## src/rtl/rv32m_pkg.sv

```systemverilog
// Shared constants for the RV32M multiply/divide unit: funct3 codes, FSM states, width.
package rv32m_pkg;

    localparam int unsigned XLEN = 32;

    localparam logic [2:0] F3_MUL    = 3'b000;
    localparam logic [2:0] F3_MULH   = 3'b001;
    localparam logic [2:0] F3_MULHSU = 3'b010;
    localparam logic [2:0] F3_MULHU  = 3'b011;
    localparam logic [2:0] F3_DIV    = 3'b100;
    localparam logic [2:0] F3_DIVU   = 3'b101;
    localparam logic [2:0] F3_REM    = 3'b110;
    localparam logic [2:0] F3_REMU   = 3'b111;

    typedef enum logic [1:0] {
        StIdle  = 2'd0,
        StCalc  = 2'd1,
        StFinal = 2'd2
    } state_e;

endpackage

```

## src/rtl/rv32m_sign_fix.sv

```systemverilog
// Combinational conditional two's-complement negate, used for operand magnitudes
// and for the final result sign correction.
module rv32m_sign_fix #(
    parameter int unsigned W = 32
) (
    input  logic [W-1:0] data_in,
    input  logic         neg,
    output logic [W-1:0] data_out
);

    assign data_out = neg ? (~data_in + W'(1)) : data_in;

endmodule

```

## src/rtl/rv32m_muldiv_unit.sv

```systemverilog
// Iterative RV32M multiply/divide unit: one radix-2 step per clock, one op in flight.
// Shift-add multiply on magnitudes, restoring divide, sign fix applied in the final state.
module rv32m_muldiv_unit #(
    parameter int unsigned XLEN  = rv32m_pkg::XLEN,
    parameter int unsigned CNT_W = 6
) (
    input  logic            clk,
    input  logic            rst_n,
    input  logic            start,
    input  logic            flush,
    input  logic [2:0]      funct3,
    input  logic [XLEN-1:0] rs1_data,
    input  logic [XLEN-1:0] rs2_data,
    input  logic [4:0]      rd_in,
    output logic            busy,
    output logic            done,
    output logic [XLEN-1:0] result,
    output logic [4:0]      rd_out
);
    import rv32m_pkg::*;

    if (XLEN != 32 || (64'd1 << CNT_W) <= 64'(XLEN)) begin : g_param_chk
        $error("rv32m_muldiv_unit: XLEN must be 32 and CNT_W must hold XLEN");
    end

    state_e              state_q, state_d;
    logic [CNT_W-1:0]    cnt_q, cnt_d;
    logic [2*XLEN-1:0]   acc_q, acc_d;
    logic [XLEN-1:0]     opb_q, opb_d;   // multiplicand or divisor magnitude
    logic [XLEN-1:0]     mq_q, mq_d;     // multiplier, or dividend shifting into quotient
    logic [2:0]          f3_q, f3_d;
    logic [4:0]          rd_q, rd_d;
    logic                neg_q, neg_d;
    logic [XLEN-1:0]     result_q, result_d;
    logic [4:0]          rd_out_q, rd_out_d;
    logic                done_q, done_d;

    // Start-cycle decode
    logic            a_neg, b_neg, div_zero, div_ovf, res_neg;
    logic [XLEN-1:0] a_abs, b_abs;

    assign a_neg    = rs1_data[XLEN-1] &&
                      (funct3 == F3_MULH || funct3 == F3_MULHSU ||
                       funct3 == F3_DIV  || funct3 == F3_REM);
    assign b_neg    = rs2_data[XLEN-1] &&
                      (funct3 == F3_MULH || funct3 == F3_DIV || funct3 == F3_REM);
    assign div_zero = funct3[2] && (rs2_data == '0);
    assign div_ovf  = (funct3 == F3_DIV || funct3 == F3_REM) &&
                      (rs1_data == {1'b1, {(XLEN-1){1'b0}}}) && (rs2_data == '1);
    // Remainder follows the dividend; everything else follows sign(a) ^ sign(b).
    assign res_neg  = (funct3[2] && funct3[1]) ? a_neg : (a_neg ^ b_neg);

    rv32m_sign_fix #(.W(XLEN)) u_abs_a (.data_in(rs1_data), .neg(a_neg), .data_out(a_abs));
    rv32m_sign_fix #(.W(XLEN)) u_abs_b (.data_in(rs2_data), .neg(b_neg), .data_out(b_abs));

    // Iteration datapath
    logic [XLEN:0]   mul_sum, div_shift;
    logic [XLEN-1:0] div_diff;
    logic            div_ge;

    assign mul_sum   = {1'b0, acc_q[2*XLEN-1:XLEN]} + {1'b0, (mq_q[0] ? opb_q : '0)};
    assign div_shift = {acc_q[XLEN-1:0], mq_q[XLEN-1]};
    assign div_ge    = div_shift >= {1'b0, opb_q};
    // Remainder stays below the divisor, so the low XLEN bits of the difference suffice.
    assign div_diff  = div_shift[XLEN-1:0] - opb_q;

    // Final sign correction
    logic [2*XLEN-1:0] fix_in, fix_out;

    assign fix_in = f3_q[2] ? {{XLEN{1'b0}}, (f3_q[1] ? acc_q[XLEN-1:0] : mq_q)} : acc_q;

    rv32m_sign_fix #(.W(2*XLEN)) u_fix (.data_in(fix_in), .neg(neg_q), .data_out(fix_out));

    always_comb begin
        state_d  = state_q;
        cnt_d    = cnt_q;
        acc_d    = acc_q;
        opb_d    = opb_q;
        mq_d     = mq_q;
        f3_d     = f3_q;
        rd_d     = rd_q;
        neg_d    = neg_q;
        result_d = result_q;
        rd_out_d = rd_out_q;
        done_d   = 1'b0;
        if (flush) begin
            state_d = StIdle;
        end else begin
            unique case (state_q)
                StIdle: begin
                    if (start) begin
                        f3_d  = funct3;
                        rd_d  = rd_in;
                        cnt_d = '0;
                        if (div_zero || div_ovf) begin
                            // Preload the architectural answer; no iteration, no sign fix.
                            neg_d   = 1'b0;
                            opb_d   = rs2_data;
                            acc_d   = div_zero ? {{XLEN{1'b0}}, rs1_data} : '0;
                            mq_d    = div_zero ? '1 : {1'b1, {(XLEN-1){1'b0}}};
                            state_d = StFinal;
                        end else begin
                            neg_d   = res_neg;
                            acc_d   = '0;
                            opb_d   = funct3[2] ? b_abs : a_abs;
                            mq_d    = funct3[2] ? a_abs : b_abs;
                            state_d = StCalc;
                        end
                    end
                end
                StCalc: begin
                    cnt_d = cnt_q + CNT_W'(1);
                    if (f3_q[2]) begin
                        acc_d = {{XLEN{1'b0}}, (div_ge ? div_diff : div_shift[XLEN-1:0])};
                        mq_d  = {mq_q[XLEN-2:0], div_ge};
                    end else begin
                        acc_d = {mul_sum, acc_q[XLEN-1:1]};
                        mq_d  = mq_q >> 1;
                    end
                    if (cnt_q == CNT_W'(XLEN - 1)) begin
                        state_d = StFinal;
                    end
                end
                StFinal: begin
                    result_d = (!f3_q[2] && f3_q != F3_MUL) ? fix_out[2*XLEN-1:XLEN]
                                                            : fix_out[XLEN-1:0];
                    rd_out_d = rd_q;
                    done_d   = 1'b1;
                    state_d  = StIdle;
                end
                default: state_d = StIdle;
            endcase
        end
    end

    always_ff @(posedge clk or negedge rst_n) begin
        if (!rst_n) begin
            state_q  <= StIdle;
            cnt_q    <= '0;
            acc_q    <= '0;
            opb_q    <= '0;
            mq_q     <= '0;
            f3_q     <= '0;
            rd_q     <= '0;
            neg_q    <= 1'b0;
            result_q <= '0;
            rd_out_q <= '0;
            done_q   <= 1'b0;
        end else begin
            state_q  <= state_d;
            cnt_q    <= cnt_d;
            acc_q    <= acc_d;
            opb_q    <= opb_d;
            mq_q     <= mq_d;
            f3_q     <= f3_d;
            rd_q     <= rd_d;
            neg_q    <= neg_d;
            result_q <= result_d;
            rd_out_q <= rd_out_d;
            done_q   <= done_d;
        end
    end

    assign busy   = (state_q != StIdle);
    assign done   = done_q;
    assign result = result_q;
    assign rd_out = rd_out_q;

endmodule

```

## config.mk

```make
export PLATFORM = ihp-sg13g2
export DESIGN_NAME = rv32m_muldiv_unit
export DESIGN_NICKNAME = d
export VERILOG_FILES = /design/src/rtl/rv32m_pkg.sv /design/src/rtl/rv32m_sign_fix.sv /design/src/rtl/rv32m_muldiv_unit.sv
export SDC_FILE = /design/constraint.sdc
export NUM_CORES = 1
export LEC_CHECK = 0
export ABC_AREA = 1
export BUFFER_PORTS_ARGS = -buffer_cell sg13g2_buf_2
export CAP_MARGIN = 20
export CORE_UTILIZATION = 40
export DETAILED_ROUTE_END_ITERATION = 7
export PLACE_DENSITY = 0.67
export SLEW_MARGIN = 20
export SYNTH_ARGS = -nofsm -noshare
export SYNTH_HDL_FRONTEND = slang
export SYNTH_SLANG_ARGS = --single-unit
```

## constraint.sdc

```tcl
create_clock -name clk -period 3.6 [get_ports clk]
set_input_delay 0.72 -clock clk [delete_from_list [all_inputs] [get_ports clk]]
set_output_delay 0.72 -clock clk [all_outputs]
set_load 0.02 [all_outputs]
```

======== Yosys cells after proc, flatten, opt, wreduce, memory -nomap -nowiden ========
Index checks and enable logic that the tools add are counted.
Widths: inputs -> output; s select.
cells by class
  add/subtract/negate cells ............... 6
  multipliers ............................. 0
  div/mod/pow operators ................... 0
  order comparisons ....................... 1
  eq/ne operators ......................... 12
  shifts and indexed selects .............. 0
  muxes and demuxes ....................... 32
  bitwise gates (word level) .............. 5
  reductions and logical operators ........ 24
operator list
  cell                   count
  $mux 32                14
  $mux 64                4
  $pmux 64 s2            1
  $add 32x1->32 const B  2
  $add 64x1->64 const B  1
  $eq 32x32->1 const B   2
  $not 32->32            2
  $not 64->64            1
  $pmux 32 s2            1
  $add 32x32->33         1
  $ge 33x32->1           1
  $logic_not 32->1       1
  $sub 32x32->32         1
  $mux 31                1
  $pmux 6 s2             1
  $mux 2                 4
  $logic_and 1x1->1      7
  $logic_or 1x1->1       7
  $add 6x1->6 const B    1
  $eq 3x3->1 const B     2
  $eq 6x5->1 const B     1
  $mux 6                 1
  $ne 3x3->1 const B     2
  $reduce_and 3->1       2
  other kinds (14)       19
word-level totals
  flip-flop bits (word level) ............. 183
  latch bits .............................. 0
  RAM bits ................................ 0
  ROM bits ................................ 0
  logic and storage cells ................. 91
  memories ................................ 0

======== Depth between registers and ports, before layout ========
Gate-level depths: netlist of the first run.
  word-level depth ........................ 10
  mapped depth ............................ 38
  mapped depth without buffers ............ 37

======== Hierarchy ========
Synthesis of the first run repeated with hierarchy kept, for this count alone.
unflattened totals
  cell total of the unflattened synthesis .. 2431
  area, all modules ....................... 29182.2 µm²
modules (own cells, without submodules)
  module                         instances  cells an instance  area each (µm²)  seq. area each (µm²)
  rv32m_muldiv_unit              1          1920               24308.7          8965.0
  rv32m_sign_fix at u_fix        1          259                2525.6           0.0
  rv32m_sign_fix at u_abs_a ...  2          126                1173.9           0.0

======== Worst setup path before layout of the first run ========
No wires, ideal clock.
  path kind ............................... in2reg
  start point ............................. input rs2_data[0]
  end point ............................... register mq_q[11]
  library setup time ...................... 0.130 ns
  arrival ................................. 3.274 ns
  required time ........................... 3.470 ns
  slack ................................... 0.196 ns
  stages .................................. 34
  buffers on the path ..................... 1
  cell sequence ........................... inv_1 -> nand3_1 -> nand2b_1 -> nor2_1 -> nand2b_1 -> nor2_2 -> nand3_1 -> nor2_1 -> inv_1 -> nor2_2 -> nand3_1 -> nor2_1 -> inv_1 -> nor2_1 -> nand2_1 -> nor2_2 -> nand2_1 -> nor2_1 -> nand3_1 -> nor2_1 -> nand2_1 -> nor2_2 -> nand2_1 -> nor2_1 -> nand2_1 -> nor2_2 -> nand4_1 -> nand2_1 -> inv_2 -> buf_8 -> o21ai_1 -> a21oi_1 -> nand3b_1 -> o21ai_1
between the ends
  word-level cells in the longest chain between the ends .. 7
  elaborated cells between the ends (all ways) .. 13
  those cells by class .................... add/sub: 1; eq/ne: 1; mux: 6; bitwise: 1; reduce/logical: 4
RTL lines
  item                  line                      RTL
  start, declared       rv32m_muldiv_unit.sv:13   input logic [XLEN-1:0] rs2_data,
  $not 32->32           rv32m_sign_fix.sv:11      assign data_out = neg ? (~data_in + W'(1)) : data_in;
  $add 32x1->32         rv32m_sign_fix.sv:11
  $mux 32               rv32m_sign_fix.sv:11
  $mux 32               rv32m_muldiv_unit.sv:106  mq_d = funct3[2] ? a_abs : b_abs;
  $mux 32 (*)           rv32m_muldiv_unit.sv:95   if (div_zero || div_ovf) begin
  $mux 32 (*)           rv32m_muldiv_unit.sv:91   if (start) begin
  $pmux 32 s2 (*)       rv32m_muldiv_unit.sv:89   unique case (state_q)
  end signal, assigned  rv32m_muldiv_unit.sv:154  mq_q <= mq_d;
  end, declared         rv32m_muldiv_unit.sv:30   logic [XLEN-1:0] mq_q, mq_d;
Mark *: on every way between the ends. The rest lies on a longest branch, timed or not. The select of a mux whose other input is x is not followed.
A chain may end at the register's enable or synchronous reset.

======== Worst setup path after layout of the first run ========
  start point ............................. register f3_q[1]
  end point ............................... register result_q[30], in the netlist result[30]
between the ends
  word-level cells in the longest chain between the ends .. 6
  elaborated cells between the ends (all ways) .. 8
  those cells by class .................... add/sub: 1; mux: 4; bitwise: 1; reduce/logical: 2
RTL lines
  item                    line                      RTL
  start, declared         rv32m_muldiv_unit.sv:31   logic [2:0] f3_q, f3_d;
  start signal, assigned  rv32m_muldiv_unit.sv:143  f3_q <= '0;
  start signal, assigned  rv32m_muldiv_unit.sv:155  f3_q <= f3_d;
  $mux 32                 rv32m_muldiv_unit.sv:70   assign fix_in = f3_q[2] ? {{XLEN{1'b0}}, (f3_q[1] ? acc_q[XLEN-1:0] : mq_q)} : acc_q;
  $mux 64                 rv32m_muldiv_unit.sv:70
  $not 64->64             rv32m_sign_fix.sv:11
  $add 64x1->64           rv32m_sign_fix.sv:11
  $mux 64                 rv32m_sign_fix.sv:11
  $mux 32 (*)             rv32m_muldiv_unit.sv:125  result_d = (!f3_q[2] && f3_q != F3_MUL) ? fix_out[2*XLEN-1:XLEN]
  end signal, assigned    rv32m_muldiv_unit.sv:158  result_q <= result_d;
  end, declared           rv32m_muldiv_unit.sv:34   logic [XLEN-1:0] result_q, result_d;
Mark *: on every way between the ends. The rest lies on a longest branch, timed or not.

==> flow_metrics.py, run 1 <==
metrics = {
    "die": {
        "ios": 115,
        "num_rows": 68,
        "core_sq_mm": 0.06699,
        "die_y_um": 296.1,
        "dieArea_sq_mm": 0.08765,
        "fp.dieW_um": 296.1,
        "initial_utilization_pct": 40.69,
        "well_tap_count": 0,
    },
    "cts": {
        "clkTransAtPathRegs_ps": 30,
        "clock_latency_ps": 390,
        "numCtsBuffers": 49,
        "cts-htree-levels": 5,
        "cts_sinks": 183,
        "clockRootBuffer": "buf_8",
        "cts.hold.buffers_added": 0,
        "cts_buffer_depth": 3,
        "cts_tree": "built",
    },
    "worst_hold_path": {
        "hold_class": "reg2reg",
        "hold_start": "cnt_q[3]$_DFFE_PN0P_",
    },
    "critical_path": {
        "startpoint_type": "flip-flop",
        "max_stage_delay_ps": 210,
        "crit_start": "f3_q[1]$_DFFE_PN0P_",
        "crit_fanout": 8,
        "path_buf_inv": 5,
        "critPathSlowestCell": "o21ai_1",
        "cp_data_required_time_ps": 3860,
        "cp-end-kind": "flip-flop",
        "cpMostUsedCell": "nand4_1",
        "path_class": "reg2reg",
        "r2r_start": "f3_q[1]$_DFFE_PN0P_",
        "arrival_ps": 3830,
        "crit_family": "simple AND/OR/NAND/NOR gates",
    },
    "drt": {
        "drtPass1Iterations": 5,
        "routed_wl_um": 71310,
        "first_iter_violations": 1142,
        "drc_errors": 0,
        "post_drt_wl_per_cell_um": 27.49,
        "vias": 16320,
        "viasPerCell": 6.291,
        "ant_nets": 0,
    },
    "synth": {
        "netlist_top_cells_count": "371 x nand2_1, 290 x o21ai_1, 283 x inv_1",
        "syn-num-nets": 2375,
        "yosysMostFrequentCell": "nand2_1",
        "yosys.area.top_type": "dfrbpq_1",
        "synth-main-ff-cell": "dfrbpq_1",
        "netlist_instances": 2299,
        "syn_area_sq_mm": 0.02726,
        "ys_ff_latch": 183,
        "synth.yosys.seq_area_share_pct": 32.89,
        "syn-mean-instance-area_sq_um": 11.86,
        "synth.top_cell.area_share_pct": 32.89,
        "synth_cell_types": 31,
        "yosys_warnings": 1,
        "synthTopCellsByArea": "dfrbpq_1 33%, nand2_1 9.9%, o21ai_1 9.7%, a21oi_1 7.1%, inv_1 5.7%",
    },
    "power": {
        "clock_power_share_pct": 16.2,
        "p_sw_w": 0.005074,
        "p_comb_share_pct": 48.2,
        "p_per_area_mw_per_mm2": 404.5,
        "seq_power_share_pct": 35.6,
        "sw_frac_of_total_pct": 40.30,
        "p_int_w": 0.007515,
        "p_leak_nw": 2372,
        "peakVddDrop_mv": 8.027,
    },
    "layout": {
        "syn_to_final_growth_pct": 14.18,
        "multi_input_area_sq_mm": 0.01546,
        "fillers": 4237,
        "regArea_sq_mm": 0.008967,
        "fin_nets": 2663,
        "antenna_cells": 0,
        "final_cells": 2594,
        "final_util_pct": 46.46,
        "drive_above_1_share_pct": 10.79,
    },
    "timing": {
        "period_minus_slack_ps": 3562,
        "setup_viol": 0,
        "worstMarginPinSlew_ps": 508.2,
        "report.final.slew_viol_count": 0,
        "post-route-period-util_pct": 98.95,
        "finalHoldViolations": 0,
        "whs_ps": 294.4,
        "fmax_ghz": 0.2807,
        "rsz0062_at_grt": "true",
        "drv_fanout": 1,
        "relSlewSlack_pct": 79.73,
        "finClkSkew_ps": 14.61,
    },
    "grt": {
        "track_usage_pct": 10.34,
        "grt_first_pass_wirelength_um": 106900,
        "gr-max-usage-layer": "Metal2",
        "metal3_usage_pct": 18.43,
        "metal4_usage_pct": 0.2037,
        "grt_pass1_vias": 15610,
        "gr-usage-metal2_pct": 23.14,
        "antenna_found_initial": 0,
        "grt_start_max_net_pins": 17,
        "grt_overflow": 0,
    },
    "place": {
        "numPortBuffers": 114,
        "gp_congestion": 0.5310,
        "dpl.hpwl_um": 58380,
        "placed_cells": 2498,
    },
    "run_status": {
        "failed_checks": "max-fanout violations",
        "status": "complete, but fails checks",
    },
    "job": {
        "cap_violations": 0,
    },
}
## power by group through the flow
stage	clock network [W]	logic, W	registers, W
after floorplan	0	0.00421	0.00438
after global placement	0	0.00573	0.00448
after detailed placement	0	0.00584	0.00450
after CTS	0.00204	0.00590	0.00448
after global routing	0.00213	0.00674	0.00457
final	0.00203	0.00607	0.00449
## worst register-to-register path, stage delays in order (launching register included)
cell and delay (ps):
dfrbpq_2 190, inv_4 30, nand2_2 110, buf_2 120, o21ai_1 210, nand4_1 180
nand3b_1 180, nor2_2 90, nand3_1 130, nor2_2 100, inv_2 40, nor2_2 70
nand4_1 150, nor3_2 160, nand4_1 180, nor3_2 140, nand4_1 150, nor3_2 190
buf_2 130, nand4_1 170, nor3_2 160, nand3_1 120, nand2_2 110, buf_1 100
nand4_1 100, nand3_1 70, a21oi_1 60
## logic make-up (layout without fill, tap and decap cells)
group | Yosys count | after routing | synth area share (%)
mux | 9 | 9 | 0.5991
flops | 183 | 183 | 32.89
compound gates | 642 | 642 | 22.76
xor+xnor | 124 | 124 | 6.603
buf+inv | 466 | 761 | 11.04
simple gates | 875 | 875 | 26.11
## state kept, by name, summed over array words and instances, names as in the netlist
name	count
cnt_q	6
neg_q	1
f3_q	3
state_q	2
result	32
mq_q	32
opb_q	32
rd_q	5
acc_q	64
rd_out	5
done	1
## cells in the final DEF (no fill, tap or decap), types with 19 or more instances in the layout
| cell type | instances |
|---|---|
| buf_2 | 129 |
| nand3b_1 | 19 |
| o21ai_1 | 290 |
| nor2b_1 | 35 |
| nand2b_1 | 45 |
| a221oi_1 | 31 |
| inv_1 | 285 |
| nor3_1 | 45 |
| nand2_1 | 353 |
| nand2_2 | 22 |
| xor2_1 | 40 |
| nor2_2 | 29 |
| dfrbpq_1 | 182 |
| buf_1 | 263 |
| nand4_1 | 24 |
| xnor2_1 | 84 |
| a21oi_1 | 206 |
| a22oi_1 | 100 |
| nor2_1 | 173 |
| nand3_1 | 108 |
| buf_8 | 45 |
## metal layers
metal / vias to the layer above / routed length (um)
Metal1: 8308 / -
Metal2: 7403 / 32470
Metal3: 595 / 34910
Metal4: 12 / 3866
Metal5: - / 53
## metrics by stage
stage	setup WS, ps	area (sq um)	setup TNS (ps)	power (W)
after floorplan	195.8	27260	0	0.008585
after global placement	-225.2	28990	-15130	0.01021
after detailed placement	-284.7	28990	-21330	0.01034
after CTS	9.045	30580	0	0.01241
after global routing	-135.6	31130	-1884	0.01344
final	37.83	31130	0	0.01259
## cell type report
cell class                      instances  share of cell area, %
Multi-Input combinational cell       1650                  49.68
Timing Repair Buffer                  414                  11.37
Sequential cell                       183                  28.81
Inverter                              289                  5.153
Clock buffer                           49                  4.832
Clock inverter                          9                 0.1574
## what timing repair did
| item | 4_1_cts | 5_1_grt |
|---|---|---|
| setup buffers | 3 | 36 |
| pin swaps | 3 | 43 |
| setup endpoints to repair | 5 | 128 |
| gates resized for setup | 0 | 67 |
## worst paths after layout
path | to | slack (ps) | depth (start not counted)
min reg2reg | cnt_q[3]$_DFFE_PN0P_ | 290 | 2
max reg2reg | result[30]$_DFFE_PN0P_ | 40 | 26
max | result[30]$_DFFE_PN0P_ | 40 | 26
max in group asynchronous | opb_q[6]$_DFFE_PN0P_ | 2080 | 5
min | cnt_q[3]$_DFFE_PN0P_ | 290 | 2
min in group asynchronous | opb_q[23]$_DFFE_PN0P_ | 740 | 2
Note: power is estimated with default switching activity, not from simulation.
==> inputs of run 2 (changes only) <==
--- a/config.mk
+++ b/config.mk
@@ -8,6 +8,8 @@
 export ABC_AREA = 1
 export BUFFER_PORTS_ARGS = -buffer_cell sg13g2_buf_2
 export CAP_MARGIN = 20
+export CORE_ASPECT_RATIO = 0.9
+export CORE_MARGIN = 30
 export CORE_UTILIZATION = 40
 export DETAILED_ROUTE_END_ITERATION = 7
 export PLACE_DENSITY = 0.67
==> flow_metrics.py, run 2 (synthesis gave the netlist of run 1 again) <==
metrics = {
    "critical_path": {
        "cp-end-kind": "flip-flop",
        "cp_data_required_time_ps": 3850,
        "r2r_cells": 42,
        "max_stage_delay_ps": 200,
        "startpoint_type": "flip-flop",
        "timing.rr.end": "result[11]$_DFFE_PN0P_",
        "crit_end": "result[11]$_DFFE_PN0P_",
        "crit_start": "f3_q[1]$_DFFE_PN0P_",
        "critPathSlowestCell": "o21ai_1",
        "cpMostUsedCell": "buf_1",
        "crit_fanout": 8,
        "arrival_ps": 4030,
        "path_class": "reg2reg",
        "r2r_start": "f3_q[1]$_DFFE_PN0P_",
        "r2r_setup_slack_ps": -180,
    },
    "drt": {
        "first_iter_violations": 1194,
        "drc_errors": 0,
        "viasPerCell": 6.300,
        "routed_wl_um": 75090,
        "vias": 16890,
        "post_drt_wl_per_cell_um": 28.01,
        "ant_nets": 0,
        "drtPass1Iterations": 5,
    },
    "grt": {
        "metal4_usage_pct": 0.04124,
        "antenna_found_initial": 0,
        "grt_pass1_vias": 15800,
        "gr-max-usage-layer": "Metal2",
        "gr-usage-metal2_pct": 19.79,
        "track_usage_pct": 9.092,
        "grt_start_max_net_pins": 17,
        "metal3_usage_pct": 16.68,
        "grt_overflow": 0,
        "grt_first_pass_wirelength_um": 109000,
    },
    "layout": {
        "final_area_sq_mm": 0.03169,
        "regArea_sq_mm": 0.008967,
        "largest_reg_flops": 64,
        "fin_nets": 2750,
        "multi_input_area_sq_mm": 0.01548,
        "syn_to_final_growth_pct": 16.25,
        "final_cell_mix": "358 x buf_1, 352 x nand2_1, 290 x inv_1, 290 x o21ai_1, 205 x a21oi_1",
        "antenna_cells": 0,
        "fillers": 4263,
        "regMostFlops": "acc_q",
        "final_common_cell": "buf_1",
        "final_cells": 2681,
        "drive_above_1_share_pct": 10.07,
    },
    "timing": {
        "setup_viol": 21,
        "rsz0062_at_grt": "true",
        "period_minus_slack_ps": 3784,
        "fmax_ghz": 0.2643,
        "worstMarginPinSlew_ps": 509.9,
        "post-route-period-util_pct": 105.1,
        "report.final.slew_viol_count": 0,
        "finClkSkew_ps": 11.84,
        "finalHoldViolations": 0,
        "setup_tns_ps": -1995,
        "setup_slack_ps": -184.3,
        "relSlewSlack_pct": 79.67,
        "drv_fanout": 1,
    },
    "cts": {
        "clockRootBuffer": "buf_8",
        "cts.hold.buffers_added": 0,
        "numCtsBuffers": 49,
        "clkTransAtPathRegs_ps": 30,
        "cts-htree-levels": 5,
        "clock_latency_ps": 380,
        "cts_sinks": 183,
        "cts_tree": "built",
        "cts_buffer_depth": 3,
    },
    "die": {
        "well_tap_count": 0,
        "die_y_um": 307.7,
        "fp.dieW_um": 335.2,
        "core_sq_mm": 0.06746,
        "dieArea_sq_mm": 0.1031,
        "ios": 115,
        "initial_utilization_pct": 40.41,
        "num_rows": 65,
    },
    "power": {
        "p_per_area_mw_per_mm2": 407.1,
        "p_leak_nw": 2364,
        "peakVddDrop_mv": 7.500,
        "power_w": 0.01290,
    },
    "run_status": {
        "failed_checks": "max-fanout violations, negative setup slack",
        "status": "complete, but fails checks",
    },
    "place": {
        "numPortBuffers": 114,
        "placed_area_sq_mm": 0.02905,
        "placed_cells": 2510,
        "gp_congestion": 0.5221,
        "dpl.hpwl_um": 61140,
    },
    "worst_hold_path": {
        "hold_class": "reg2reg",
    },
    "job": {
        "cap_violations": 0,
    },
}
[run 2: final cells by class]
cell class	count	area share (%)
multi-input combinational	1650	48.84
sequential	183	28.29
clock inverter	9	0.1546
timing repair buffer	501	12.92
clock buffer	49	4.746
inverter	289	5.044
[run 2: through the flow]
step                      setup slack [ps]  hold WS, ps  util, %
final                               -184.3        285.1    46.98
after global routing                -477.1        307.0    46.98
after CTS                            16.82        290.8    45.41
after detailed placement            -343.0        283.7    43.06
after global placement              -197.3        271.0    43.06
after floorplan                      195.8        261.8        -
[run 2: repair_timing]
item,CTS,global route
pin swaps,3,41
setup buffers,3,113
resized for setup,1,65
setup endpoints to repair,12,124
[run 2: where the power goes]
group / internal (W) / switching [W]
Combinational: 0.00227 / 0.00411
Sequential: 0.00402 / 0.000493
Clock: 0.00133 / 0.000680
[run 2: worst min-delay path by stage]
stage | from | end | slack, ps | cells after the start
after floorplan | cnt_q[3]$_DFFE_PN0P_ | cnt_q[3]$_DFFE_PN0P_ | 260 | 2
after global placement | cnt_q[3]$_DFFE_PN0P_ | cnt_q[3]$_DFFE_PN0P_ | 270 | 2
after detailed placement | cnt_q[3]$_DFFE_PN0P_ | cnt_q[3]$_DFFE_PN0P_ | 280 | 2
after CTS | cnt_q[3]$_DFFE_PN0P_ | cnt_q[3]$_DFFE_PN0P_ | 290 | 2
after global routing | cnt_q[3]$_DFFE_PN0P_ | cnt_q[3]$_DFFE_PN0P_ | 310 | 2
final | cnt_q[3]$_DFFE_PN0P_ | cnt_q[3]$_DFFE_PN0P_ | 290 | 2
[run 2: routing by layer]
metal / wire [um] / vias to the layer above
Metal1: - / 8483
Metal2: 33000 / 7658
Metal3: 37250 / 729
Metal5: 341 / -
Metal4: 4494 / 20
[run 2: critical path, delay by kind of cell, from the launching register on]
| family | cells | cell delay [ps] |
|---|---|---|
| compound gates | 3 | 350 |
| flops | 1 | 190 |
| xor+xnor | 1 | 90 |
| simple gates | 6 | 770 |
| buf+inv | 32 | 2250 |
